### src/rtl/cam_pixel_capture.sv
`timescale 1ns/1ps
// -----------------------------------------------------------------------------
// cam_pixel_capture
//
// Purpose:
//   Front end of the camera/VGA pipeline. Pairs the OV7670 RGB565 byte stream
//   (QCIF, 176x144) into RGB444 pixels and drives the write port of the
//   12-bit x 15-bit camera frame buffer. While capturing, it counts how many
//   pixels inside the central inspection window have a clearly dominant
//   channel. At every frame end it publishes the winning colour as a 2-bit code.
//
// Ports:
//   Clock          in   1   camera pixel clock (PCLK), the only clock
//   Reset          in   1   synchronous, active-high reset
//   Href           in   1   line valid from the camera
//   Vsync          in   1   frame sync, high during vertical blanking
//   Data           in   8   camera byte bus
//   Pause          in   1   1 = hold off buffer writes (capture/classify go on)
//   PixelData      out  12  RGB444 pixel {R,G,B}
//   PixelAddr      out  15  frame buffer address, y*H_PIXELS + x
//   PixelWrite     out  1   one-cycle write strobe
//   FrameDone      out  1   one-cycle pulse at end of frame
//   PromedioColor  out  2   00 none, 01 red, 10 green, 11 blue
//
// Build option:
//   CAPTURE_TEST_PATTERN_EN - when defined, PixelData carries eight vertical
//   colour bars selected by x[7:5] instead of camera data. Timing, addressing,
//   Pause and classification behave exactly as with camera data.
// -----------------------------------------------------------------------------
module cam_pixel_capture #(
  parameter int H_PIXELS   = 176,
  parameter int V_LINES    = 144,
  parameter int WIN_X0     = 37,
  parameter int WIN_X1     = 138,
  parameter int WIN_Y0     = 21,
  parameter int WIN_Y1     = 104,
  parameter int DOM_MARGIN = 2,
  parameter int MIN_COUNT  = 256
) (
  input  logic        Clock,
  input  logic        Reset,
  input  logic        Href,
  input  logic        Vsync,
  input  logic [7:0]  Data,
  input  logic        Pause,
  output logic [11:0] PixelData,
  output logic [14:0] PixelAddr,
  output logic        PixelWrite,
  output logic        FrameDone,
  output logic [1:0]  PromedioColor
);

  localparam int XW = $clog2(H_PIXELS + 1);
  localparam int YW = $clog2(V_LINES + 1);
  localparam int CW = 14;

  localparam logic [XW-1:0] X_LIMIT    = XW'(H_PIXELS);
  localparam logic [YW-1:0] Y_LIMIT    = YW'(V_LINES);
  localparam logic [XW-1:0] WIN_X_LO   = XW'(WIN_X0);
  localparam logic [XW-1:0] WIN_X_HI   = XW'(WIN_X1);
  localparam logic [YW-1:0] WIN_Y_LO   = YW'(WIN_Y0);
  localparam logic [YW-1:0] WIN_Y_HI   = YW'(WIN_Y1);
  localparam logic [4:0]    MARGIN5    = 5'(DOM_MARGIN);
  localparam logic [CW-1:0] CNT_MAX    = '1;
  localparam logic [CW-1:0] MIN_CNT    = CW'(MIN_COUNT);
  localparam logic [14:0]   ROW_STRIDE = 15'(H_PIXELS);

  typedef enum logic [1:0] {
    WAIT_FRAME = 2'd0,
    IDLE       = 2'd1,
    BYTE1      = 2'd2,  // first byte held, waiting for the second
    BYTE0      = 2'd3   // pixel just completed, next byte is a first byte
  } stateT;

  stateT stateReg, stateNext;

  // Href, Vsync and Data share one register stage so that the byte seen
  // by the state machine is always the one that arrived with that Href.
  logic        hrefReg, hrefPrev;
  logic        vsyncReg, vsyncPrev;
  logic [7:0]  dataReg;
  logic [7:0]  firstByteReg;
  logic [XW-1:0] xReg;
  logic [YW-1:0] yReg;

  logic vsyncRise, vsyncFall, hrefFall;
  logic latchFirst, pixelDone, posClear, lineEnd, frameEnd;
  logic inFrame, inWindow, countEn;

  logic [11:0] camRgb, pixRgb;
  logic [3:0]  pixR, pixG, pixB;
  logic [2:0]  domVec;
  logic [14:0] addrCalc;
  logic [CW-1:0] chanCount [3];
  logic [1:0]  colourCode;

  // ---------------------------------------------------------------------------
  // Sync edge detection
  // ---------------------------------------------------------------------------
  assign vsyncRise = vsyncReg  & ~vsyncPrev;
  assign vsyncFall = ~vsyncReg & vsyncPrev;
  assign hrefFall  = ~hrefReg  & hrefPrev;

  // ---------------------------------------------------------------------------
  // FSM: state register
  // ---------------------------------------------------------------------------
  always_ff @(posedge Clock) begin
    if (Reset) begin
      stateReg <= WAIT_FRAME;
    end else begin
      stateReg <= stateNext;
    end
  end

  // ---------------------------------------------------------------------------
  // FSM: next state. A Vsync rise aborts whatever is in progress.
  // ---------------------------------------------------------------------------
  always_comb begin
    stateNext = stateReg;
    if (vsyncRise) begin
      stateNext = WAIT_FRAME;
    end else begin
      case (stateReg)
        WAIT_FRAME: if (vsyncFall) stateNext = IDLE;
        IDLE:       if (hrefReg) stateNext = BYTE1;
        BYTE1:      stateNext = hrefReg ? BYTE0 : IDLE;  // Href low drops an unpaired byte
        BYTE0:      stateNext = hrefReg ? BYTE1 : IDLE;
        default:    stateNext = WAIT_FRAME;
      endcase
    end
  end

  // ---------------------------------------------------------------------------
  // FSM: control outputs
  // ---------------------------------------------------------------------------
  always_comb begin
    latchFirst = 1'b0;
    pixelDone  = 1'b0;
    posClear   = 1'b0;
    lineEnd    = 1'b0;
    if (!vsyncRise) begin
      case (stateReg)
        WAIT_FRAME:  posClear   = vsyncFall;
        IDLE, BYTE0: latchFirst = hrefReg;
        BYTE1:       pixelDone  = hrefReg;
        default:     latchFirst = 1'b0;
      endcase
      lineEnd = hrefFall && (stateReg != WAIT_FRAME);
    end
  end

  // A frame only counts as finished if at least one line was closed.
  assign frameEnd = vsyncRise && (yReg != '0);

  // ---------------------------------------------------------------------------
  // Pixel formation
  // ---------------------------------------------------------------------------
  // b1 = RRRRRGGG, b2 = GGGBBBBB; keep the top 4 bits of each channel.
  assign camRgb = {firstByteReg[7:4], firstByteReg[2:0], dataReg[7], dataReg[4:1]};

`ifdef CAPTURE_TEST_PATTERN_EN
  logic [7:0]  barX;
  logic [11:0] barRgb;

  assign barX = 8'(xReg);

  always_comb begin
    case (barX[7:5])
      3'd0:    barRgb = 12'h000;
      3'd1:    barRgb = 12'hF00;
      3'd2:    barRgb = 12'h0F0;
      3'd3:    barRgb = 12'h00F;
      3'd4:    barRgb = 12'hFF0;
      3'd5:    barRgb = 12'h0FF;
      3'd6:    barRgb = 12'hF0F;
      default: barRgb = 12'hFFF;
    endcase
  end

  assign pixRgb = barRgb;
`else
  assign pixRgb = camRgb;
`endif

  assign pixR = pixRgb[11:8];
  assign pixG = pixRgb[7:4];
  assign pixB = pixRgb[3:0];

  assign inFrame  = (xReg < X_LIMIT) && (yReg < Y_LIMIT);
  assign inWindow = (xReg >= WIN_X_LO) && (xReg <= WIN_X_HI) &&
                    (yReg >= WIN_Y_LO) && (yReg <= WIN_Y_HI);
  assign countEn  = pixelDone && inWindow;

  // Only evaluated while x and y are inside the frame, so it stays <= 25343.
  always_comb begin
    addrCalc = 15'(yReg) * ROW_STRIDE + 15'(xReg);
  end

  // Dominance: channel >= other + margin, done in 5 bits so 15+2 cannot wrap.
  always_comb begin
    logic [4:0] r5, g5, b5;
    r5 = {1'b0, pixR};
    g5 = {1'b0, pixG};
    b5 = {1'b0, pixB};
    domVec[0] = (r5 >= g5 + MARGIN5) && (r5 >= b5 + MARGIN5);
    domVec[1] = (g5 >= r5 + MARGIN5) && (g5 >= b5 + MARGIN5);
    domVec[2] = (b5 >= r5 + MARGIN5) && (b5 >= g5 + MARGIN5);
  end

  // ---------------------------------------------------------------------------
  // Capture datapath and buffer write port
  // ---------------------------------------------------------------------------
  always_ff @(posedge Clock) begin
    if (Reset) begin
      hrefReg       <= 1'b0;
      hrefPrev      <= 1'b0;
      vsyncReg      <= 1'b0;
      vsyncPrev     <= 1'b0;
      dataReg       <= '0;
      firstByteReg  <= '0;
      xReg          <= '0;
      yReg          <= '0;
      PixelWrite    <= 1'b0;
      PixelData     <= '0;
      PixelAddr     <= '0;
      FrameDone     <= 1'b0;
      PromedioColor <= 2'b00;
    end else begin
      hrefReg   <= Href;
      hrefPrev  <= hrefReg;
      vsyncReg  <= Vsync;
      vsyncPrev <= vsyncReg;
      dataReg   <= Data;

      PixelWrite <= 1'b0;
      FrameDone  <= 1'b0;

      if (latchFirst) begin
        firstByteReg <= dataReg;
      end

      if (posClear) begin
        xReg <= '0;
        yReg <= '0;
      end else if (lineEnd) begin
        // Empty lines (x still 0) do not advance y.
        if (xReg != '0) begin
          xReg <= '0;
          if (yReg != Y_LIMIT) begin
            yReg <= yReg + 1'b1;
          end
        end
      end else if (pixelDone) begin
        if (inFrame) begin
          PixelWrite <= !Pause;
          PixelData  <= pixRgb;
          PixelAddr  <= addrCalc;
        end
        if (xReg != X_LIMIT) begin
          xReg <= xReg + 1'b1;
        end
      end

      if (frameEnd) begin
        FrameDone     <= 1'b1;
        PromedioColor <= colourCode;
      end
    end
  end

  // ---------------------------------------------------------------------------
  // Per-channel dominance counters (0 = R, 1 = G, 2 = B). They clear on the
  // cycle after the frame result is published.
  // ---------------------------------------------------------------------------
  genvar gi;
  generate
    for (gi = 0; gi < 3; gi++) begin : gChanCount
      logic [CW-1:0] countReg;

      always_ff @(posedge Clock) begin
        if (Reset || FrameDone) begin
          countReg <= '0;
        end else if (countEn && domVec[gi] && (countReg != CNT_MAX)) begin
          countReg <= countReg + 1'b1;
        end
      end

      assign chanCount[gi] = countReg;
    end
  endgenerate

  // ---------------------------------------------------------------------------
  // Frame result: largest count wins, ties go R then G then B.
  // ---------------------------------------------------------------------------
  always_comb begin
    logic [CW-1:0] best;
    if ((chanCount[0] >= chanCount[1]) && (chanCount[0] >= chanCount[2])) begin
      best       = chanCount[0];
      colourCode = 2'b01;
    end else if (chanCount[1] >= chanCount[2]) begin
      best       = chanCount[1];
      colourCode = 2'b10;
    end else begin
      best       = chanCount[2];
      colourCode = 2'b11;
    end
    if (best < MIN_CNT) begin
      colourCode = 2'b00;
    end
  end

endmodule

### config.mk
export PLATFORM = ihp-sg13g2
export DESIGN_NAME = cam_pixel_capture
export DESIGN_NICKNAME = d
export VERILOG_FILES = /design/src/rtl/cam_pixel_capture.sv
export SDC_FILE = /design/constraint.sdc
export NUM_CORES = 1
export LEC_CHECK = 0
export ABC_AREA = 1
export BUFFER_PORTS_ARGS = -buffer_cell sg13g2_buf_2
export CAP_MARGIN = 20
export CORE_MARGIN = 17
export CORE_UTILIZATION = 55
export DETAILED_ROUTE_END_ITERATION = 7
export GPL_ROUTABILITY_DRIVEN = 0
export PLACE_DENSITY_LB_ADDON = 0.05
export SYNTH_ARGS = -nofsm -noshare
export SYNTH_HDL_FRONTEND = slang
export SYNTH_SLANG_ARGS = --single-unit
### constraint.sdc
create_clock -name Clock -period 1.6 [get_ports Clock]
set_input_delay 0 -clock Clock [delete_from_list [all_inputs] [get_ports Clock]]
set_output_delay 0 -clock Clock [all_outputs]
set_load 0.05 [all_outputs]
Yosys cells after proc, flatten, opt, wreduce, memory -nomap -nowiden
Index checks and enable logic that the tools add are counted.
{"block": "totals", "ff_bits": 111, "latchBits": 0, "ramBits": 0, "rom_bits": 0, "in_bits": 13, "out_inout_bits": 31, "wordCells": 119, "mem_count": 0}
{"block": "op_classes", "add_sub_neg": 9, "mul": 1, "n_div": 0, "order_cmp": 16, "eq_ne": 11, "shift": 0, "muxes": 22, "bitwise": 10, "n_reduce_logical": 33}
{"op": "$add A14 B1 Y14 const B", "n": 3}
{"op": "$ge A14 B14 Y1", "n": 3}
{"op": "$ne A14 B14 Y1 const B", "n": 3}
{"op": "$mux W8", "n": 4}
{"op": "$ge A4 B5 Y1", "n": 6}
{"op": "$mux W14", "n": 2}
{"op": "$logic_and A1 B1 Y1", "n": 17}
{"op": "$add A8 B1 Y8 const B", "n": 2}
{"op": "$lt A8 B8 Y1 const B", "n": 2}
{"op": "$ne A8 B8 Y1 const B", "n": 2}
{"op": "$reduce_bool A8 Y1", "n": 2}
{"op": "$add A15 B8 Y15", "n": 1}
{"op": "$add A4 B2 Y5 const B", "n": 3}
{"op": "$lt A14 B9 Y1 const B", "n": 1}
{"op": "$mux W2", "n": 6}
{"op": "$mul A8 B4 Y11 const B", "n": 1}
{"op": "$mux W1", "n": 9}
{"op": "$ge A8 B5 Y1 const B", "n": 1}
{"op": "$ge A8 B6 Y1 const B", "n": 1}
{"op": "$le A8 B7 Y1 const B", "n": 1}
{"op": "$le A8 B8 Y1 const B", "n": 1}
{"op": "$pmux W2 S4", "n": 1}
{"op": "$not A1 Y1", "n": 7}
{"op": "$reduce_and A3 Y1", "n": 2}
{"op": "other kinds (13)", "n": 21}

Depth between registers and ports, before layout
Gate-level depths: netlist (run 1).
{"block": "logic_depth", "ltp_word": 7, "ltp_mapped": 20, "mapped_depth_nobuf": 19}

Least setup slack after synthesis (run 1)
No wires, ideal clock.
{"block": "synth_timing", "path_kind": "flip-flop to flip-flop", "start": "register yReg[4]", "end": "register PixelAddr[14]", "setup_ns": 0.124, "arrival_ns": 1.587, "required_ns": 1.476, "slack_ns": -0.110, "path_stages_with_launch": 14, "n_path_buf": 1, "period_less_slack_ns": 1.710, "path_cell_list": "dfrbpq_1 buf_16 xnor2_1 xor2_1 xnor2_1 xnor2_1 o21ai_1 xor2_1 nor2b_2 nand2_2 nand2b_2 nor3_2 nor2b_1 a21oi_2"}
{"block": "synth_between", "elab_chain_cells": 3, "elab_cells_between_ends": 5, "cone_classes": "1 x add/sub; 1 x mul; 1 x order compare; 2 x reduce/logical"}
{"item": "start, declared", "line": "84", "rtl": "logic [YW-1:0] yReg;"}
{"item": "start signal, assigned", "line": "250", "rtl": "yReg <= yReg + 1'b1;"}
{"item": "branches (longest 3 deep; another with $add A15 B8 Y15)"}
{"item": "end signal, assigned", "line": "257", "rtl": "PixelAddr <= addrCalc;"}
{"item": "end, declared", "line": "47", "rtl": "output logic [14:0] PixelAddr,"}
Several ways; the timed one is not identified.
A chain may end at the register's enable or synchronous reset.

Final worst setup path (run 1)
{"block": "layout_timing", "start": "register yReg[1]", "end": "register PixelAddr[14]"}
The elaborated chain is that of the path after synthesis.

==> results.md, run 1 <==
* Pwr dens at 371 nW/µm²
* Fillcell total at 1033
* Io pins at 44
* Largest net degree at the start of global routing at 17
* Dominant synthesized flop cell: dfrbpq_1
* Achievable clock frequency at 0.578 GHz
* Final setup fails at 31
* Yosys warns at 1
* Die H at 185 µm
* Worst Hold Depth at 3
* #FFs+latches synth at 110
* Initial Utilization at a little under three fifths
* Clk slew on worst S/H paths at 30 ps
* Area share of the largest cell type after synthesis at 42.9%
* Worst VDD drop at 8070 µV
* Clock network fraction of design power at 38.0%
* WS Path Type: reg -> reg
* Final TNS setup at -1880 ps
* Nets at 1338
* Critical path startpoint category: register
* Worst EP arrival at 1900 ps
* Net Sw Power at 931 µW
* Pleak at 0.421 µW
* Logic pwr share at 2.8%
* Grt total ovfl at 0
* Core region area at roughly 22000 µm²
* Antenna Violating Nets Remaining at 0
* Max-fanout violation count at 1
* Worst hold path class: in -> reg
* H-tree depth at 4
* Antenna cell count at 0
* Seq/Total Area, Yosys at a little over two fifths
* Sw Share at 14.7%
* Fin. max-slew vios at 0
* Design Area, Final at between 15000 and 20000 µm²
* I/O Buffers at 43
* Well Taps at 0
* Avg Cell Area, Syn at 13.6 µm²
* Part of the cycle the worst path needs at 108%
* Clock latency on the worst-skew pair at 300 ps
* Total Routed Length at 26400 µm
* Avg WL per Cell at around 20 µm
* Area of the multi-input gates at approximately 6500 µm²
* Num CTS Buffers at 17
* R2R setup slack at -130 ps
* Final setup margin at -131 ps
* Seq. cell area at 5410 µm²
* TritonCTS clock tree: built
* Root Buffer: buf_8
* Hpwl dp at around 19000 µm
* Drt first pass iters at 4
* Initial antenna violation count at 0
* Max-cap violations at 0
* First-pass GRT wire length at 41700 µm
* All-Layer GR Usage at approximately 10%
* Share of power burned in registers at 59.3%
* DR vias at 7112
* Post-layout min period at 1730 ps
* Pint at about 5400 µW
* Max_slew headroom at 84.0%
* Critical path fanouts, max at 8
* Vias in the first global route at 6962
* Tot Pwr at between 6000 and 7000 µW
* Die ar. at 34200 µm²
* Slew @ Worst Pin at ~400 ps
* Max clock buf depth at 2
* Reg2reg path depth at 18
* Status: finished with violations
* Failing checks: fanout limit, setup timing
* Initial drt markers at between 400 and 500
* Drt via density at 5.32
* Yosys top cell by area: dfrbpq_1
* Util after Layout at between 70% and 80%
* DP Area at 14800 µm²
* Rows at 39
* RSZ-0062 raised after global routing: yes
* Count of final hold-check violations at 0
* Post-Synthesis Cell Area at 12500 µm²
* Mapped Cells at 926
* Chip width at roughly 190 µm
* Layout area overhead at 35.9%
* Drt drc at 0
* Area contributors post-synth: dfrbpq_1 43%, nor2_1 7.8%, nand2_1 6.4%
* Layout cell share with drive strength beyond 1 at 22.4%
* Final worst clock skew at 5.76 ps
* Crit end category: register
* Critical path required time at 1770 ps
* Number of distinct library cells after synthesis at 35
* Clock sink count at 110
==> through the flow <==
| step | worst slack (ps) | instances | hold slack [ps] |
|---|---|---|---|
| 2_1_floorplan | -85.3 | 1035 | 58.7 |
| 3_3_place_gp | -128 | 1241 | 149 |
| 3_5_place_dp | -175 | 1241 | 155 |
| 4_1_cts | -109 | 1322 | 36.5 |
| 5_1_grt | -293 | 1338 | 54.9 |
| 6_report | -131 | 1338 | 60.2 |
==> cells in the final DEF, fill, tap and decap left out, drive strengths merged <==
cell type / instances
a221oi: 8
and4: 1
o21ai: 63
nor3: 57
buf: 335
nand3b: 2
nand2: 134
dlygate4sd3: 12
nand3: 29
a21oi: 75
tiehi: 110
a22oi: 25
nand4: 9
and2: 4
nor2b: 19
nor4: 13
xor2: 12
inv: 128
nand2b: 13
nor2: 149
a21o: 1
xnor2: 29
dfrbpq: 110
==> cell usage after synthesis (all sizes together), types with 9 or more instances <==
| cell type | n |
|---|---|
| nand2 | 134 |
| xnor2 | 29 |
| nor3 | 57 |
| a21oi | 75 |
| nand3 | 29 |
| nor2 | 149 |
| a22oi | 25 |
| nor2b | 19 |
| nor4 | 13 |
| buf | 46 |
| o21ai | 63 |
| dfrbpq | 110 |
| nand2b | 13 |
| xor2 | 12 |
| inv | 126 |
| nand4 | 9 |
==> power by group through the flow <==
stage	Combinational [µW]	Sequential, µW	Clock [µW]
global placement	145	3780	0
global route	196	3750	2550
detailed placement	146	3780	0
finish	175	3750	2400
floorplan	93.6	3780	0
CTS	166	3750	2450
==> critical path, stage by stage (launching register included) <==
cell and delay (ps):
dfrbpq_2 230, buf_1 90, nand2_2 40, inv_2 40, nor2_2 60, nor2_1 50
nor2_2 80, a21oi_2 80, inv_2 40, a21oi_2 60, o21ai_1 150, and2_1 140
nand2_2 60, nor2b_2 70, nand2_2 80, nand2b_2 140, nor3_2 80, nor2b_1 60
a21oi_2 50
==> timing repair <==
item                                    4_1_cts  5_1_grt
hold buffers                                 12        0
setup buffers                                40       29
endpoints found under the setup margin       31       52
gates resized for setup                      67      110
endpoints found under the hold margin        11        0
pin swaps                                    37       55
==> worst paths after layout <==
path	endpoint	from
worst max-delay path	PixelAddr[14]	yReg[1]
worst min register to register	PixelAddr[1]	PixelAddr[1]
worst max register to register	PixelAddr[14]	yReg[1]
worst min-delay path	dataReg[1]	Reset
==> routing by layer <==
layer / up-vias / track usage [%] / routed length [µm]
Metal2: 3107 / 27.3 / 14900
Metal3: 193 / 14.9 / 10100
Metal4: 3 / 0.379 / 1420
Metal5: - / 0 / 14
Metal1: 3809 / - / -
==> final cells by class <==
class,count,share of cell area (%)
Clock inverter,2,0.0639
Inverter,126,4.44
Timing Repair Buffer,317,16.3
Multi-Input combinational cell,643,37.9
Sequential cell,110,31.7
Clock buffer,30,4.95
Tie cell,110,4.68
==> cells by family after synthesis <==
| kind of cell | Yosys count | share of synthesized area [%] |
|---|---|---|
| flip-flops | 110 | 42.9 |
| AND/OR/NAND/NOR | 430 | 29.1 |
| buffers and inverters | 172 | 9.76 |
| other | 1 | 0.0578 |
| AO/OA/AOI/OAI | 172 | 13.4 |
| XOR/XNOR | 41 | 4.74 |
==> sequential cells by signal, summed over array words and instances (netlist names), 2 cells and up <==
register and count:
dataReg 8, gChanCount.countReg 42, firstByteReg 7, PixelData 12, xReg 8, PromedioColor 2, PixelAddr 15, stateReg 2
yReg 8
Note: power is estimated with default switching activity, not from simulation.
==> inputs of run 2 (changes only) <==
CTS_BUF_LIST = sg13g2_buf_4   (was default)
SETUP_SLACK_MARGIN = 0.5   (was default)
==> run 2 against run 1 <==
Compared with the run above: the flow finishes with violations (hold timing, fanout limit, setup timing); final area increased by 6.4%; register-to-register slack got worse by 90 ps; count of clock-buffer cells in the layout decreased by 13; utilization increased by 4.9 points; combinational power increased by 10%; wire length increased by 13%; maximum frequency decreased by 4.9%; sequential cell count unchanged; worst setup slack got worse by 90 ps.
==> results.md, run 2 (same netlist as run 1, synthesis figures left out) <==
* Critical path fanouts, max at 4 (-4)
* Largest registers: gChanCount.countReg x42, PixelAddr x15, PixelData x12
* Initial drt markers at 600 (+49%)
* First-pass GRT wire length at 44400 µm (+6.6%)
* Max-fanout violation count at 1 (unchanged)
* Clk slew on worst S/H paths at 60 ps (+30 ps)
* All-Layer GR Usage at 11.0% (+0.67 points)
* Grt total ovfl at 0 (unchanged)
* Num CTS Buffers at 17 (unchanged)
* Metal4 wire length at 2080 µm (+47%)
* Die H at 185 µm (unchanged)
* Well Taps at 0 (unchanged)
* Critical path startpoint category: register
* DP Cell Count at 1245 (+0.32%)
* Total Routed Length at 29800 µm (+13%)
* Failing checks: hold timing, fanout limit, setup timing
* Pint at 4210 µW (-22%)
* Antenna cell count at 0 (unchanged)
* Most frequent cells in the layout: 288 x buf_1, 110 x tiehi, 105 x inv_1
* Max reg flops at 42 (unchanged)
* Count of final hold-check violations at 3 (+3)
* Placement Setup Slack at -144 ps (+31.6 ps)
* Share of power burned in registers at 74.8% (+16 points)
* Root Buffer: buf_4
* Achievable clock frequency at 0.549 GHz (-4.9%)
* Fin. max-slew vios at 0 (unchanged)
* Post-Layout Cell Count at 1449 (+8.3%)
* TritonCTS clock tree: built
* Layout cell share with drive strength beyond 1 at 29.3% (+6.8 points)
* Drt drc at 0 (unchanged)
* Clock sink count at 110 (unchanged)
* I/O Buffers at 43 (unchanged)
* Io pins at 44 (unchanged)
* Avg WL per Cell at 20.6 µm (+4.2%)
* R2R setup slack at -220 ps (-90 ps)
* DR vias at 7888 (+11%)
* Final setup margin at -221 ps (-89.5 ps)
* Drt first pass iters at 5 (+1)
* Max clock buf depth at 2 (unchanged)
* Metal2 WL at 16900 µm (+14%)
* Hpwl dp at 19400 µm (+0.98%)
* Clock latency on the worst-skew pair at 310 ps (about the same)
* H-tree depth at 4 (unchanged)
* Final setup fails at 45 (+45%)
* Rows at 39 (unchanged)
* Status: finished with violations
* Most flop-heavy register: gChanCount.countReg
* Layout area overhead at 44.6%
* Max-cap violations at 0 (unchanged)
* Nets at 1449 (+8.3%)
* Antenna Violating Nets Remaining at 0 (unchanged)
* Sw Share at 15.6% (+0.89 points)
* DR WL Metal3 at 10800 µm (+6.5%)
* Vias in the first global route at 7221 (+3.7%)
* Initial antenna violation count at 0 (unchanged)
* Worst EP arrival at 2000 ps (+100 ps)
* Crit end category: register
* Slew @ Worst Pin at 257 ps (-145 ps)
* Fillcell total at 874 (-15%)
* Most common library cell in the layout ignoring fill and taps: buf_1
* Logic pwr share at 3.9% (+1.1 points)
* Part of the cycle the worst path needs at 114% (+5.6 points)
* Worst hold path class: in -> reg
* Largest net degree at the start of global routing at 17 (unchanged)
* RSZ-0062 raised after global routing: yes
* Pwr dens at 275 nW/µm² (-26%)
* Chip width at 185 µm (unchanged)
* Clock network fraction of design power at 21.3% (-17 points)
* Hold Buf Count CTS at 11 (-1)
* Core region area at 22200 µm² (unchanged)
* Critical path required time at 1780 ps (about the same)
* Worst hold slack at -73.5 ps (-134 ps)
* Drt via density at 5.44 (+2.4%)
* Post-layout min period at 1820 ps (+89.5 ps)
* WS Path Type: reg -> reg
* Final worst clock skew at 12.4 ps (+6.62 ps)
* Net Sw Power at 778 µW (-16%)
* Initial Utilization at 56.5% (unchanged)
* Die ar. at 34200 µm² (unchanged)
* Max_slew headroom at 89.7% (+5.8 points)
* Worst VDD drop at 9470 µV (+17%)
* Tot Pwr at 4980 µW (-21%)
* Pleak at 0.392 µW (-7.1%)
## run 2: power groups by stage
stage	clock network (µW)	registers (µW)	logic, µW
after global placement	0	3790	143
after floorplan	0	3790	94.5
after CTS	1070	3730	172
after detailed placement	0	3790	145
final	1060	3730	193
after global routing	1180	3720	213
## run 2: worst max-delay path, cell delays in order (launching register included)
cell and delay [ps]:
dfrbpq_2 210, buf_2 80, nor2_2 90, inv_4 40, o21ai_1 100, nand3_1 110
nor4_2 150, buf_1 110, and2_2 120, nand2_2 90, nor2_2 110, nand2_2 70
nor4_2 120, nand4_1 150, nand2_1 80, a22oi_1 70
## run 2: worst paths after layout
check / from / endpoint / cells past startpoint
worst min-delay path: Reset / PixelAddr[13] / 2
worst max-delay path: yReg[2] / gChanCount[0].countReg[11] / 15
worst max register to register: yReg[2] / gChanCount[0].countReg[11] / 15
worst min register to register: gChanCount[0].countReg[5] / gChanCount[0].countReg[5] / 2
## run 2: through the flow
stage                     hold WS, ps  instance area [µm²]  util, %  setup TNS [ps]
final                           -73.5                18100     81.7           -5660
after detailed placement          148                15000     67.7           -1970
after global placement            146                15000     67.7           -1210
after floorplan                  58.7                13600        -            -148
after global routing             -104                18100     81.7          -12580
after CTS                       -89.4                17300     78.0           -1450
## run 2: cell type report
cell class	count	area (µm²)	area share (%)
tie	110	798	4.40
multi-input combinational	643	6710	37.0
timing repair buffer	428	4070	22.4
inverter	126	813	4.48
sequential	110	5430	29.9
clock buffer	17	247	1.36
clock inverter	15	81.6	0.450
## run 2: timing repair
item / 4_1_cts / 5_1_grt
endpoints found under the hold margin: 14 / 3
setup endpoints to repair: 89 / 95
pin swaps: 63 / 73
setup buffers: 112 / 49
resized for setup: 163 / 111
## run 2: metal layers
layer / GRT usage, % / part of all wire [%] / up-vias
Metal5: 0 / 0.023 / -
Metal4: 0 / 7.0 / 4
Metal3: 14.8 / 36 / 374
Metal2: 30.8 / 57 / 3485
Metal1: - / - / 4025
==> inputs of run 3 (changes only) <==
CORE_UTILIZATION = 35   (was 55)
SKIP_LAST_GASP = 1   (was default)
==> run 3 against run 2 <==
Compared with the run above: the run ends with fanout limit, setup timing unresolved; power grew 0.15%; highest routed layer is now Metal4; non-clock buffer count down 27; die area rose by 46%; critical path type unchanged; wire length is 7.6% lower; clock power is essentially flat; worst hold slack better by 100 ps; final cell count decreased by 1.9%; utilization shrank 31 points.
==> results.md, run 3 (same netlist as run 1, synthesis figures left out) <==
* Most common library cell in the layout ignoring fill and taps: buf_1
* Slew @ Worst Pin at 252 ps (-5.23 ps)
* CP cell instances: buf_8, nor2_2, buf_2, nor3_2, nor2_2, a21oi_2, buf_1, buf_1, buf_1, buf_1, buf_1, buf_1, buf_1, buf_1, buf_1, buf_1, buf_1, buf_1, xor2_1, a21oi_1
* WS Path Type: reg -> reg
* Initial antenna violation count at 0 (unchanged)
* Drt via density at 4.90 (-10%)
* Post-layout min period at 1810 ps (-10.4 ps)
* Most frequent cells in the layout: 277 x buf_1, 110 x tiehi, 104 x inv_1
* Most common cell on crit path: buf_1
* Nets at 1422 (-1.9%)
* TritonCTS clock tree: built
* Layout area overhead at 41.1%
* Die ar. at 49900 µm² (+46%)
* DP Area at 15300 µm² (+1.5%)
* Max clock buf depth at 2 (unchanged)
* Pleak at 1.15 µW (+190%)
* Grt total ovfl at 0 (unchanged)
* Vias in the first global route at 7086 (-1.9%)
* Clock latency on the worst-skew pair at 310 ps (about the same)
* Worst EP arrival at 2010 ps (about the same)
* Drt first pass iters at 5 (unchanged)
* Pwr dens at 282 nW/µm² (+2.6%)
* All-Layer GR Usage at 7.20% (-3.8 points)
* Rows at 49 (+26%)
* Final setup fails at 42 (-6.7%)
* Fin. max-slew vios at 0 (unchanged)
* Die H at 223 µm (+21%)
* H-tree depth at 4 (unchanged)
* Initial Utilization at 35.9% (-21 points)
* Hpwl dp at 21100 µm (+9.0%)
* Num CTS Buffers at 17 (unchanged)
* Final worst clock skew at 11.9 ps (-0.520 ps)
* Status: finished with violations
* DR vias at 6967 (-12%)
* Count of final hold-check violations at 0 (-3)
* Critical path fanouts, max at 3 (-1)
* Design Area, Final at 17700 µm² (-2.4%)
* Fillcell total at 2179 (+150%)
* Largest registers: gChanCount.countReg x42, PixelAddr x15, PixelData x12
* Metal2 WL at 16000 µm (-5.6%)
* Final setup margin at -210 ps (+10.4 ps)
* Part of the cycle the worst path needs at 113% (-0.65 points)
* DR WL Metal3 at 11100 µm (+2.8%)
* Drt drc at 0 (unchanged)
* Worst VDD drop at 5080 µV (-46%)
* Io pins at 44 (unchanged)
* Layout cell share with drive strength beyond 1 at 25.9% (-3.3 points)
* Critical path's largest stage delay at 220 ps (about the same)
* Largest net degree at the start of global routing at 17 (unchanged)
* Crit-path slowest cell: dfrbpq_2
* Final TNS setup at -3810 ps (+1850 ps)
* Worst hold path class: in -> reg
* Max_slew headroom at 89.9% (+0.21 points)
* Clock sink count at 110 (unchanged)
* Achievable clock frequency at 0.552 GHz (+0.58%)
* Critical path required time at 1800 ps (+20 ps)
* Core region area at 34900 µm² (+57%)
* Avg WL per Cell at 19.4 µm (-5.8%)
* DP Cell Count at 1274 (+2.3%)
* I/O Buffers at 43 (unchanged)
* Critical path startpoint category: register
* Failing checks: fanout limit, setup timing
* RSZ-0062 raised after global routing: yes
* Antenna cell count at 0 (unchanged)
* Most flop-heavy register: gChanCount.countReg
* Post-Layout Cell Count at 1422 (-1.9%)
* Max-fanout violation count at 1 (unchanged)
* Crit end category: register
* Well Taps at 0 (unchanged)
* Root Buffer: buf_4
* Antenna Violating Nets Remaining at 0 (unchanged)
* First-pass GRT wire length at 43000 µm (-3.2%)
* Total Routed Length at 27600 µm (-7.6%)
* Max reg flops at 42 (unchanged)
* Clk slew on worst S/H paths at 60 ps (about the same)
* Metal4 wire length at 478 µm (-77%)
* Chip width at 223 µm (+21%)
* Util after Layout at 50.7% (-31 points)
* Max-cap violations at 0 (unchanged)
* Initial drt markers at 268 (-55%)
## run 3: changes by cell type in the layout (fill, tap and decap cells not counted), moves of 11 or more
cell,previous run,this run
nand2_1,68,80
buf_1,288,277
nor2_1,67,83
nor2_2,82,66
nand2_2,66,54
buf_2,101,83
## run 3: critical path, delay by kind of cell (launching register included)
family,cells,cell delay (ps)
buffers and inverters,14,980
flip-flops,1,220
AND/OR/NAND/NOR,3,220
AO/OA/AOI/OAI,2,160
XOR/XNOR,1,100
## run 3: final timing paths
kind / start / end / slack [ps] / depth (start not counted)
worst min-delay path: Reset / stateReg[1] / 30 / 4
worst min register to register: PixelAddr[1] / PixelAddr[1] / 310 / 2
worst max-delay path: yReg[0] / PixelAddr[6] / -210 / 20
worst max register to register: yReg[0] / PixelAddr[6] / -210 / 20
## run 3: final cells by class
class / instances / area (µm²) / area share (%)
clock buffer: 17 / 247 / 1.39
clock inverter: 15 / 81.6 / 0.461
inverter: 126 / 811 / 4.58
multi-input combinational: 643 / 6540 / 36.9
sequential: 110 / 5430 / 30.6
tie: 110 / 798 / 4.51
timing repair buffer: 401 / 3810 / 21.5
## run 3: metal layers
| metal | vias up | share of wire (%) | GRT usage, % |
|---|---|---|---|
| Metal1 | 3963 | - | - |
| Metal2 | 2934 | 58 | 18.5 |
| Metal3 | 70 | 40 | 11.1 |
| Metal4 | 0 | 1.7 | 0.104 |
| Metal5 | - | 0 | 0 |
## run 3: power breakdown
part	internal [µW]	switching (µW)
registers	3720	8.19
clock network	419	666
logic	65.8	115
total	4200	789
## run 3: timing repair
item	in CTS	in global routing
endpoints found under the setup margin	89	93
endpoints found under the hold margin	11	0
gates cloned	0	0
hold buffers	11	0
pin swaps	48	52
setup buffers	65	40
gates resized for setup	111	93
## run 3: per-stage QoR
| step | worst slack, ps | power (µW) | hold slack, ps |
|---|---|---|---|
| 2_1_floorplan | -76.0 | 3880 | 58.7 |
| 3_3_place_gp | -176 | 3940 | 155 |
| 3_5_place_dp | -201 | 3940 | 154 |
| 4_1_cts | -162 | 5030 | 8.79 |
| 5_1_grt | -345 | 5170 | 12.1 |
| 6_report | -210 | 4990 | 28.5 |
